--- src/rtl/serial_pattern_tx_if.sv ---
// rtl/serial_pattern_tx_if.sv - request/serial-output bundle for serial_pattern_tx
interface serial_pattern_tx_if #(
    parameter int WIDTH = 8
);
    logic             start;
    logic [WIDTH-1:0] data_in;
    logic             dout;
    logic             dvalid;
    logic             busy;
    logic             done;

    modport master (
        output start, data_in,
        input  dout, dvalid, busy, done
    );

    modport slave (
        input  start, data_in,
        output dout, dvalid, busy, done
    );
endinterface

--- src/rtl/serial_pattern_tx.sv ---
// rtl/serial_pattern_tx.sv - parallel-to-serial frame transmitter with optional even parity
module serial_pattern_tx #(
    parameter int WIDTH     = 8,
    parameter bit MSB_FIRST = 1'b1,
    parameter bit EN_PARITY = 1'b0
) (
    input  logic                clk,
    input  logic                rst,
    serial_pattern_tx_if.slave  bus
);
    localparam int FRAME_LEN = WIDTH + (EN_PARITY ? 1 : 0);
    localparam int CW        = $clog2(FRAME_LEN + 1);
    localparam logic [CW-1:0] LAST_CNT = CW'(FRAME_LEN - 1);

    typedef enum logic [1:0] {
        S_IDLE  = 2'd0,
        S_SHIFT = 2'd1,
        S_DONE  = 2'd2
    } state_e;

    state_e           state_q, state_d;
    logic [WIDTH-1:0] shift_q, shift_d;
    logic [CW-1:0]    cnt_q, cnt_d;
    logic             par_q, par_d;
    logic             dout_q, dout_d;
    logic             dvalid_q, dvalid_d;
    logic             busy_q, busy_d;
    logic             done_q, done_d;
    logic             cur_bit;

    always_ff @(posedge clk or posedge rst) begin
        if (rst) begin
            state_q  <= S_IDLE;
            shift_q  <= '0;
            cnt_q    <= '0;
            par_q    <= 1'b0;
            dout_q   <= 1'b0;
            dvalid_q <= 1'b0;
            busy_q   <= 1'b0;
            done_q   <= 1'b0;
        end else begin
            state_q  <= state_d;
            shift_q  <= shift_d;
            cnt_q    <= cnt_d;
            par_q    <= par_d;
            dout_q   <= dout_d;
            dvalid_q <= dvalid_d;
            busy_q   <= busy_d;
            done_q   <= done_d;
        end
    end

    always_comb begin
        state_d = state_q;
        shift_d = shift_q;
        cnt_d   = cnt_q;
        par_d   = par_q;
        case (state_q)
            S_IDLE, S_DONE: begin
                if (bus.start) begin
                    state_d = S_SHIFT;
                    shift_d = bus.data_in;
                    par_d   = ^bus.data_in;
                    cnt_d   = '0;
                end else begin
                    state_d = S_IDLE;
                end
            end
            S_SHIFT: begin
                cnt_d   = cnt_q + CW'(1);
                shift_d = MSB_FIRST ? (shift_q << 1) : (shift_q >> 1);
                if (cnt_q == LAST_CNT) begin
                    state_d = S_DONE;
                end
            end
            default: begin
                state_d = S_IDLE;
                shift_d = '0;
                cnt_d   = '0;
                par_d   = 1'b0;
            end
        endcase
    end

    // Outputs are decoded from the next state so they leave a register, not a gate.
    always_comb begin
        cur_bit = 1'b0;
        if (int'(cnt_d) < WIDTH) begin
            cur_bit = MSB_FIRST ? shift_d[WIDTH-1] : shift_d[0];
        end else begin
            cur_bit = par_d;
        end
        dvalid_d = (state_d == S_SHIFT);
        busy_d   = (state_d == S_SHIFT);
        done_d   = (state_d == S_DONE);
        dout_d   = (state_d == S_SHIFT) ? cur_bit : 1'b0;
    end

    assign bus.dout   = dout_q;
    assign bus.dvalid = dvalid_q;
    assign bus.busy   = busy_q;
    assign bus.done   = done_q;
endmodule

--- src/flat_wrapper.sv ---
// flat-port wrapper written by rule: the top's interface ports become plain ports
module serial_pattern_tx_flat 
#(
    parameter int WIDTH     = 8,
    parameter bit MSB_FIRST = 1'b1,
    parameter bit EN_PARITY = 1'b0
)
  (clk, rst, bus_start, bus_data_in, bus_dout, bus_dvalid, bus_busy, bus_done);
  serial_pattern_tx_if #(.WIDTH(WIDTH)) bus_i ();
  input  logic clk;
  input  logic rst;
  input wire logic [$bits(bus_i.start)-1:0] bus_start;
  input wire logic [$bits(bus_i.data_in)-1:0] bus_data_in;
  output wire logic [$bits(bus_i.dout)-1:0] bus_dout;
  output wire logic [$bits(bus_i.dvalid)-1:0] bus_dvalid;
  output wire logic [$bits(bus_i.busy)-1:0] bus_busy;
  output wire logic [$bits(bus_i.done)-1:0] bus_done;
  assign bus_i.start = bus_start;
  assign bus_i.data_in = bus_data_in;
  assign bus_dout = bus_i.dout;
  assign bus_dvalid = bus_i.dvalid;
  assign bus_busy = bus_i.busy;
  assign bus_done = bus_i.done;
  serial_pattern_tx #(.WIDTH(WIDTH), .MSB_FIRST(MSB_FIRST), .EN_PARITY(EN_PARITY)) u_core (.clk(clk), .rst(rst), .bus(bus_i));
endmodule
--- config.mk ---
export PLATFORM = ihp-sg13g2
export DESIGN_NAME = serial_pattern_tx_flat
export DESIGN_NICKNAME = d
export VERILOG_FILES = /design/src/rtl/serial_pattern_tx_if.sv /design/src/rtl/serial_pattern_tx.sv /design/src/flat_wrapper.sv
export SDC_FILE = /design/constraint.sdc
export NUM_CORES = 1
export LEC_CHECK = 0
export ABC_AREA = 0
export BUFFER_PORTS_ARGS = -buffer_cell sg13g2_buf_2
export CAP_MARGIN = 5
export CORE_AREA = 18 18 81 84
export CTS_CLUSTER_SIZE = 4
export DETAILED_ROUTE_END_ITERATION = 7
export DIE_AREA = 0 0 99 102
export PLACE_DENSITY_LB_ADDON = 0.15
export SYNTH_ARGS = -nofsm -noshare
export SYNTH_HDL_FRONTEND = slang
export SYNTH_SLANG_ARGS = --single-unit
--- constraint.sdc ---
create_clock -name clk -period 1.4 [get_ports clk]
set_clock_uncertainty 0.15 [all_clocks]
set_input_delay 0.28 -clock clk [delete_from_list [all_inputs] [get_ports clk]]
set_output_delay 0.28 -clock clk [all_outputs]
set_load 0.005 [all_outputs]
==> results of run 1 <==
## flip-flops by register name (all words and copies together), names as in the netlist
register / cells
u_core.par_q: 1
u_core.state_q: 1
u_core.shift_q: 8
u_core.cnt_q: 4
u_core.bus.dout: 1
u_core.bus.dvalid: 1
## stage by stage
step / total power, mW / worst slack [ps] / cell area [sq um] / std cells / hold WS [ps]
final: 1.48 / 224 / 1650 / 107 / 144
after floorplan: 1.23 / 308 / 1490 / 87 / 114
after global placement: 1.31 / 192 / 1610 / 102 / 123
after global routing: 1.57 / 139 / 1650 / 107 / 142
after CTS: 1.49 / 203 / 1650 / 107 / 143
after detailed placement: 1.32 / 162 / 1610 / 102 / 128
## cell families (layout without fill, tap and decap cells)
logic type	after synthesis	in the layout	share of synthesized area, %
flip-flops	16	16	52.6
buffers and inverters	10	30	5.97
AO/OA/AOI/OAI	23	23	14.9
XOR/XNOR	9	9	8.77
AND/OR/NAND/NOR	29	29	17.8
## cell usage in the layout, fill, tap and decap left out, types with 2 or more instances in the layout
| master | Yosys | layout |
|---|---|---|
| a21oi_1 | 8 | 8 |
| a22oi_1 | 2 | 2 |
| buf_1 | 3 | 4 |
| buf_2 | 0 | 20 |
| dfrbpq_1 | 16 | 16 |
| inv_1 | 4 | 4 |
| nand2_1 | 5 | 5 |
| nand3_1 | 8 | 8 |
| nor2b_1 | 8 | 8 |
| o21ai_1 | 11 | 11 |
| xnor2_1 | 8 | 8 |
## worst paths after layout
| path | start | slack [ps] | cells after the start | end |
|---|---|---|---|---|
| worst max-delay path | u_core.bus.dvalid | 220 | 2 | bus_busy |
| worst min-delay path | u_core.shift_q[0] | 140 | 2 | u_core.shift_q[1] |
| worst max register to register | u_core.cnt_q[0] | 280 | 5 | u_core.bus.dout |
| worst min register to register | u_core.shift_q[0] | 140 | 2 | u_core.shift_q[1] |
| max in group asynchronous | rst | 610 | 3 | u_core.cnt_q[3] |
| min in group asynchronous | rst | 320 | 2 | u_core.cnt_q[2] |
## routing by layer
layer   GRT usage, %  part of all wire (%)
Metal5             0                     0
Metal4             0                  0.52
Metal3          5.76                    43
Metal2          10.1                    57
## cell type report
type,instances,area (sq um),area share (%)
Sequential cell,16,784,47.4
Multi-Input combinational cell,61,617,37.3
Inverter,5,29.0,1.75
Clock buffer,5,45.4,2.74
Timing Repair Buffer,20,180,10.9
## power by group
| group | switching (mW) | internal (mW) | total, mW |
|---|---|---|---|
| sequential | 0.0760 | 0.865 | 0.941 |
| clock | 0.0946 | 0.0705 | 0.165 |
| combinational | 0.191 | 0.179 | 0.369 |
| total | 0.361 | 1.11 | 1.48 |
## critical path: stages (launching register included)
cell and delay [ps]:
dfrbpq_1 270, buf_1 190, buf_2 120
==> summary.md, run 1 <==
| Metric | Value |
|---|---|
| P per Cell Area | `between 800 and 900 nW/um^2` |
| RSZ-0062 raised after global routing | `false` |
| Most common cell in the netlist | `dfrbpq_1` |
| Status | `finished, final reports clean` |
| Worst EP required | `970 ps` |
| Worst Tran Pin Value | `around 200 ps` |
| Clock sinks | `16` |
| H-tree lvl count | `2` |
| Peak supply drop | `roughly 0.0058 V` |
| Synth top cells by count | `dfrbpq_1 (16), o21ai_1 (11)` |
| Synth area leaders | `dfrbpq_1 (53%), xnor2_1 (7.8%), o21ai_1 (6.7%), a21oi_1 (4.9%), nand3_1 (4.9%)` |
| CP Class | `reg2out` |
| Critical Path Fanout Max | `8` |
| Skew-Pair Late Insertion Delay | `between 150 and 200 ps` |
| Core Rows | `17` |
| Largest net degree at the start of global routing | `9` |
| Mapped cell area | `around 1500 sq um` |
| Tap cell count | `0` |
| Post-Syn Nets | `98` |
| Seq/Total Area, Yosys | `roughly 53%` |
| Top cell type's share of synthesized area | `between 50 and 60%` |
| Gr usage total | `around 3.8%` |
| Die X-Extent | `around 100 microns` |
| Global route overflow | `0` |
| Max-cap violations | `0` |
| First-pass DRT Iterations | `4` |
| Metal3 wire len | `around 1100 microns` |
| Starting density of the core | `between 30% and 40%` |
| Clock tree buffer depth | `2` |
| Yosys warns | `1` |
| WL Metal2 | `between 1000 and 1500 microns` |
| Pins over their fanout limit | `0` |
| Yosys top cell by area | `dfrbpq_1` |
| CTS tree | `built` |
| Via Count | `617` |
| Metal4 wire length | `between 10 and 15 microns` |
| Hold/Removal Path Class | `reg2reg` |
| Antenna cells | `0` |
| Final ANT Viol Nets | `0` |
| Share of layout cells above drive strength 1 | `a little under a quarter` |
| Inserted Clock Buffers | `5` |
| # hold bufs at CTS | `0` |
| Final setup violation count | `0` |
| Post-DP HPWL | `1930 microns` |
| TNS Setup | `0 ps` |
| Synth Flop Type | `dfrbpq_1` |
| DR iter-0 viols | `16` |
| Root Buffer | `buf_2` |
| Io pins | `15` |
| WL/cell | `around 24 microns` |
| Core area | `~4000 sq um` |
| Setup repair bufs after CTS | `0` |
| RePlAce Congestion | `around 0.45` |
| Die area | `10100 sq um` |
| Synthesized instance count | `87` |
| Seq cells post-synth | `16` |
| # resized after CTS | `0` |
| Crit path arrival time | `about 750 ps` |
| Mean Syn Cell Area | `roughly 17 sq um` |
| Yosys cell types | `24` |
| Initial antenna violation count | `0` |
| FILL cells | `roughly 260` |
| Final slew viol count | `0` |
| Lkg Pwr | `roughly 150 nW` |
| F_max | `850 MHz` |
| PortBufs | `14` |
| DRC | `0` |
| Vert. Die Dim | `a little over 100 microns` |
| Post-Route WL | `about 2500 microns` |
| Via density | `just under 6` |
| Max_slew headroom | `between 90% and 100%` |
| Final hold viol count | `0` |
| Setup crit end kind | `output port` |
| Nets | `120` |
| Clock Pin Slew Worst Setup and Hold Paths | `roughly 50 ps` |
| Final period util | `around 84%` |
| Post-layout util | `between 40% and 50%` |
| Vias in the first global route | `~670` |
| Minimum clock period | `~1200 ps` |
| Worst setup SP type | `flip-flop` |
| First-pass GRT wire length | `around 4100 microns` |
| Area Growth Syn to Fin | `11.1%` |
Power figures use the tool's default switching activity.
==> run 2, diff against run 1 <==
==> constraint.sdc (replaced) <==
create_clock -name clk -period 1.05 [get_ports clk]
set_clock_uncertainty 0.15 [all_clocks]
set_input_delay 0.21 -clock clk [delete_from_list [all_inputs] [get_ports clk]]
set_output_delay 0.21 -clock clk [all_outputs]
set_load 0.005 [all_outputs]
==> summary.md, run 2 (same netlist as run 1, synthesis figures left out) <==
| Metric | Value |
|---|---|
| Final setup violation count | `0 (unchanged)` |
| Vias in the first global route | `702 (+4.5%)` |
| # hold bufs at CTS | `0 (unchanged)` |
| Largest net degree at the start of global routing | `9 (unchanged)` |
| Starting density of the core | `37.1% (unchanged)` |
| FILL cells | `246 (-3.9%)` |
| Via density | `5.56 (-3.7%)` |
| Vert. Die Dim | `102 microns (unchanged)` |
| Slowest-stage cell, CP | `dfrbpq_2` |
| Inserted Clock Buffers | `5 (unchanged)` |
| Final period util | `roughly 90%` |
| Final ANT Viol Nets | `0 (unchanged)` |
| CP Cell Sequence | `buf_8 -> buf_1 -> buf_2` |
| CP Class | `reg2out` |
| First-pass GRT wire length | `4160 microns (+1.8%)` |
| Root Buffer | `buf_2` |
| Crit path arrival time | `610 ps (-140 ps)` |
| Initial antenna violation count | `0 (unchanged)` |
| Critical Path Fanout Max | `8 (unchanged)` |
| Largest regs | `u_core.shift_q x8, u_core.cnt_q x4` |
| CTS tree | `built` |
| Antenna cells | `0 (unchanged)` |
| Minimum hold slack | `61.8 ps (-81.9 ps)` |
| Final WS setup | `80.6 ps (-143 ps)` |
| Final hold viol count | `0 (unchanged)` |
| Final slew viol count | `0 (unchanged)` |
| RePlAce Congestion | `0.453 (+0.38%)` |
| Global route overflow | `0 (unchanged)` |
| Io pins | `15 (unchanged)` |
| Die X-Extent | `99 microns (unchanged)` |
| Lkg Pwr | `147 nW (-4.5%)` |
| Nets | `139 (+16%)` |
| Clock tree buffer depth | `2 (unchanged)` |
| CP peak stage delay | `200 ps (-70 ps)` |
| Largest register FFs | `8 (unchanged)` |
| DP Worst Slack | `-114 ps (-276 ps)` |
| RSZ-0062 raised after global routing | `false` |
| Setup crit end kind | `output port` |
| Post-DP Area | `1720 sq um (+6.8%)` |
| Gr usage total | `3.90% (+0.052 points)` |
| Tap cell count | `0 (unchanged)` |
| Most common cell after layout, fill and taps aside | `buf_1` |
| WL/cell | `20.1 microns (-15%)` |
| F_max | `1030 MHz` |
| Via Count | `700 (+13%)` |
| Clock sinks | `16 (unchanged)` |
| Worst EP required | `690 ps (-280 ps)` |
| Clock Pin Slew Worst Setup and Hold Paths | `50 ps (about the same)` |
| CP delay by family, top | `buffers and inverters` |
| Share of layout cells above drive strength 1 | `21.4% (-1.9 points)` |
| Die area | `10100 sq um (unchanged)` |
| Peak supply drop | `0.00830 V (+43%)` |
| P per Cell Area | `1150 nW/um^2 (+28%)` |
| Area Growth Syn to Fin | `21.2%` |
| DR iter-0 viols | `8 (-8)` |
| TNS Setup | `0 ps (unchanged)` |
| Worst setup SP type | `flip-flop` |
| Hold/Removal Path Class | `in2reg` |
| Skew-Pair Late Insertion Delay | `190 ps (about the same)` |
| Core area | `4010 sq um (unchanged)` |
| First-pass DRT Iterations | `4 (unchanged)` |
| Worst Path Buf+Inv | `3 (+1)` |
| Most flop-heavy register | `u_core.shift_q` |
| Max-cap violations | `0 (unchanged)` |
| Max_slew headroom | `93.0% (+1.2 points)` |
| Minimum clock period | `around 970 ps` |
| Worst Tran Pin Value | `176 ps (-29.5 ps)` |
| PortBufs | `14 (unchanged)` |
| Core Rows | `17 (unchanged)` |
| Pins over their fanout limit | `0 (unchanged)` |
| Post-Route WL | `2530 microns (+0.40%)` |
| Most frequent cells in the layout | `buf_1 (24), buf_2 (19), dfrbpq_1 (13)` |
| Design area | `1810 sq um (+9.1%)` |
| DRC | `0 (unchanged)` |
| Status | `finished, final reports clean` |
| Post-DP HPWL | `1960 microns (+1.6%)` |
| H-tree lvl count | `2 (unchanged)` |
run 2: cell types whose count changed in the layout (fill, tap and decap cells not counted):
| cell | previous run | this run |
|---|---|---|
| buf_8 | 0 | 1 |
| buf_1 | 4 | 24 |
| buf_2 | 20 | 19 |
| dfrbpq_1 | 16 | 13 |
| dfrbpq_2 | 0 | 3 |
| buf_4 | 1 | 0 |
run 2: metrics by stage:
stage	utilization (%)	total power, mW	instances
detailed placement	42.9	1.80	118
finish	45.0	2.07	126
global placement	42.9	1.79	118
floorplan	-	1.64	87
CTS	44.0	2.03	123
global route	45.0	2.20	126
run 2: per-layer routing:
layer | wire length, microns | global-route usage (%)
Metal2 | 1350 | 9.83
Metal3 | 1110 | 6.13
Metal4 | 63 | 0
Metal5 | 0 | 0
run 2: tightest hold or removal path: stages:
cell	delay (ps)
buf_2	60
nand2_1	40
a21oi_1	50
run 2: cell type report:
cell class	count	area [sq um]	share of cell area (%)
sequential	16	789	43.7
timing repair buffer	39	325	18.0
inverter	5	29.0	1.61
multi-input combinational	61	617	34.2
clock buffer	5	45.4	2.51
run 2: power breakdown:
group          switching, mW  internal [mW]
clock                  0.133         0.0941
combinational          0.293          0.308
sequential            0.0768           1.16
run 2: final timing paths:
check | to | start | cells past startpoint | slack [ps]
worst max-delay path | bus_dvalid | u_core.bus.dvalid | 3 | 80
worst min-delay path | u_core.shift_q[0] | bus_data_in[0] | 3 | 60
worst max register to register | u_core.bus.dout | u_core.cnt_q[2] | 6 | 80
worst min register to register | u_core.shift_q[3] | u_core.shift_q[2] | 2 | 140
max in group asynchronous | u_core.shift_q[0] | rst | 3 | 430
min in group asynchronous | u_core.par_q | rst | 3 | 270
run 2: repair_timing:
| item | CTS | global route |
|---|---|---|
| endpoints found under the setup margin | 0 | 3 |
| setup buffers | 0 | 3 |
| resized for setup | 0 | 5 |
==> run 3, diff against run 2 <==
--- a/config.mk
+++ b/config.mk
@@ -8,10 +8,9 @@
 export ABC_AREA = 0
 export BUFFER_PORTS_ARGS = -buffer_cell sg13g2_buf_2
 export CAP_MARGIN = 5
-export CORE_AREA = 18 18 81 84
+export CORE_UTILIZATION = 30
 export CTS_CLUSTER_SIZE = 4
 export DETAILED_ROUTE_END_ITERATION = 7
-export DIE_AREA = 0 0 99 102
 export PLACE_DENSITY_LB_ADDON = 0.15
 export SYNTH_ARGS = -nofsm -noshare
 export SYNTH_HDL_FRONTEND = slang
==> summary.md, run 3 (same netlist as run 1, synthesis figures left out) <==
| Metric | Value |
|---|---|
| CP Cell Sequence | `buf_1 -> buf_2` |
| Vert. Die Dim | `105 microns (+3.4%)` |
| Worst r2r src | `u_core.cnt_q[2]` |
| Worst EP required | `690 ps (about the same)` |
| CP delay by family, top | `buffers and inverters` |
| CP peak stage delay | `190 ps (about the same)` |
| Worst setup SP type | `flip-flop` |
| Slowest-stage cell, CP | `dfrbpq_1` |
| H-tree lvl count | `2 (unchanged)` |
| First-pass GRT wire length | `4320 microns (+3.8%)` |
| Post-DP HPWL | `2040 microns (+3.9%)` |
| Tap cell count | `0 (unchanged)` |
| Initial antenna violation count | `0 (unchanged)` |
| Lkg Pwr | `186 nW (+27%)` |
| Nets | `136 (-2.2%)` |
| Hold/Removal Path Class | `in2reg` |
| Io pins | `15 (unchanged)` |
| Share of layout cells above drive strength 1 | `25.2% (+3.8 points)` |
| Critical Path Fanout Max | `6 (-2)` |
| Root Buffer | `buf_4` |
| Largest regs | `u_core.shift_q x8, u_core.cnt_q x4` |
| Hold path start | `bus_data_in[0]` |
| Clock tree buffer depth | `2 (unchanged)` |
| Via density | `5.45 (-2.0%)` |
| Crit path arrival time | `630 ps (+20 ps)` |
| Minimum hold slack | `68.9 ps (+7.13 ps)` |
| # hold bufs at CTS | `0 (unchanged)` |
| WL/cell | `22.4 microns (+12%)` |
| Starting density of the core | `31.2% (-5.9 points)` |
| DRC | `0 (unchanged)` |
| Core Rows | `18 (+1)` |
| Area Growth Syn to Fin | `24.0%` |
| Most common cell after layout, fill and taps aside | `buf_2` |
| Final period util | `94.2% (+1.9 points)` |
| Antenna cells | `0 (unchanged)` |
| Max-cap violations | `0 (unchanged)` |
| Core area | `4770 sq um (+19%)` |
| Largest register FFs | `8 (unchanged)` |
| F_max | `1010 MHz (-2.0%)` |
| Inserted Clock Buffers | `5 (unchanged)` |
| Peak supply drop | `0.00471 V (-43%)` |
| Worst Tran Pin Value | `170 ps (-5.51 ps)` |
| Die area | `11100 sq um (+10%)` |
| Minimum clock period | `989 ps (+19.6 ps)` |
| Endpoint, Worst Hold | `u_core.shift_q[0]` |
| Most frequent cells in the layout | `buf_2 (17), buf_1 (16), dfrbpq_1 (14)` |
| Most flop-heavy register | `u_core.shift_q` |
| Worst Path Buf+Inv | `2 (-1)` |
| Largest net degree at the start of global routing | `9 (unchanged)` |
| Post-Route WL | `2750 microns (+8.9%)` |
| P per Cell Area | `1160 nW/um^2 (+1.5%)` |
| Clock Pin Slew Worst Setup and Hold Paths | `40 ps (about the same)` |
| Setup crit end kind | `output port` |
| Gr usage total | `3.80% (-0.10 points)` |
| Status | `finished, final reports clean` |
| Final slew viol count | `0 (unchanged)` |
| RSZ-0062 raised after global routing | `true` |
| First-pass DRT Iterations | `4 (unchanged)` |
| Global route overflow | `0 (unchanged)` |
| Clock sinks | `16 (unchanged)` |
| FILL cells | `333 (+35%)` |
| Final ANT Viol Nets | `0 (unchanged)` |
| Via Count | `670 (-4.3%)` |
| Max_slew headroom | `93.2% (+0.22 points)` |
| CTS tree | `built` |
| Post-layout util | `38.7% (-6.3 points)` |
| FF-to-FF path depth | `6 (unchanged)` |
| R2r setup slk | `70 ps (about the same)` |
| CP Class | `reg2out` |
| DR iter-0 viols | `9 (+1)` |
| PortBufs | `14 (unchanged)` |
| Vias in the first global route | `694 (-1.1%)` |
| Worst hold stages | `3 (unchanged)` |
| Die X-Extent | `105 microns (+6.5%)` |
| Final hold viol count | `0 (unchanged)` |
| Final setup violation count | `0 (unchanged)` |
| RePlAce Congestion | `0.452 (-0.11%)` |
| Pins over their fanout limit | `0 (unchanged)` |
| Capturing point of the worst reg2reg path | `u_core.bus.dout` |
| Skew-Pair Late Insertion Delay | `190 ps (about the same)` |
[run 3: changes by cell type in the layout (fill, tap and decap cells not counted)]
cell / previous run / this run
buf_8: 1 / 3
buf_4: 0 / 5
buf_2: 19 / 17
dfrbpq_2: 3 / 2
buf_1: 24 / 16
dfrbpq_1: 13 / 14
[run 3: worst max path at each step]
stage	start	end	slack [ps]	cells after the start
5_1_grt	u_core.cnt_q[2]	u_core.bus.dout	-8	6
6_report	u_core.bus.dvalid	bus_busy	60	2
3_5_place_dp	bus_data_in[2]	u_core.bus.dout	-100	6
3_3_place_gp	bus_data_in[6]	u_core.bus.dout	-80	6
4_1_cts	u_core.bus.dvalid	bus_busy	50	2
2_1_floorplan	bus_data_in[0]	u_core.bus.dout	30	5
[run 3: area by class of cell]
| cell class | instances | area (sq um) | area share [%] |
|---|---|---|---|
| sequential | 16 | 787 | 42.6 |
| multi-input combinational | 61 | 617 | 33.4 |
| timing repair buffer | 36 | 341 | 18.5 |
| clock buffer | 5 | 72.6 | 3.93 |
| inverter | 5 | 29.0 | 1.57 |
[run 3: timing repair]
item                       in CTS  in global routing
setup buffers                   0                  2
resized for setup               0                  4
setup endpoints to repair       0                  3
[run 3: worst reg2reg max path: cells and delay by family (launching register included)]
family                 cells  stage delay (ps)
and+or+nand+nor            3              240
DFF                        1              200
AOI/OAI and AO/OA          2              150
buffers and inverters      1              110
[run 3: metal layers]
metal / up-vias / wire length (microns) / track usage (%)
Metal5: - / 0 / 0
Metal1: 382 / - / -
Metal4: 0 / 21 / 0
Metal2: 280 / 1590 / 10.4
Metal3: 8 / 1150 / 5.42
[run 3: report_power, final]
part	internal, mW	switching [mW]	total (mW)
sequential	1.16	0.0789	1.24
clock	0.174	0.148	0.322
combinational	0.290	0.294	0.584
total	1.63	0.520	2.15
[run 3: per-stage QoR]
stage	cell area [sq um]	power [mW]	worst slack [ps]	std cells	TNS, ps
after floorplan	1490	1.64	28.2	87	0
after global placement	1750	1.80	-78.3	116	-124
after detailed placement	1750	1.81	-102	116	-155
after CTS	1830	2.14	45.9	121	0
after global routing	1850	2.28	-8.29	123	-9.38
final	1850	2.15	60.9	123	0
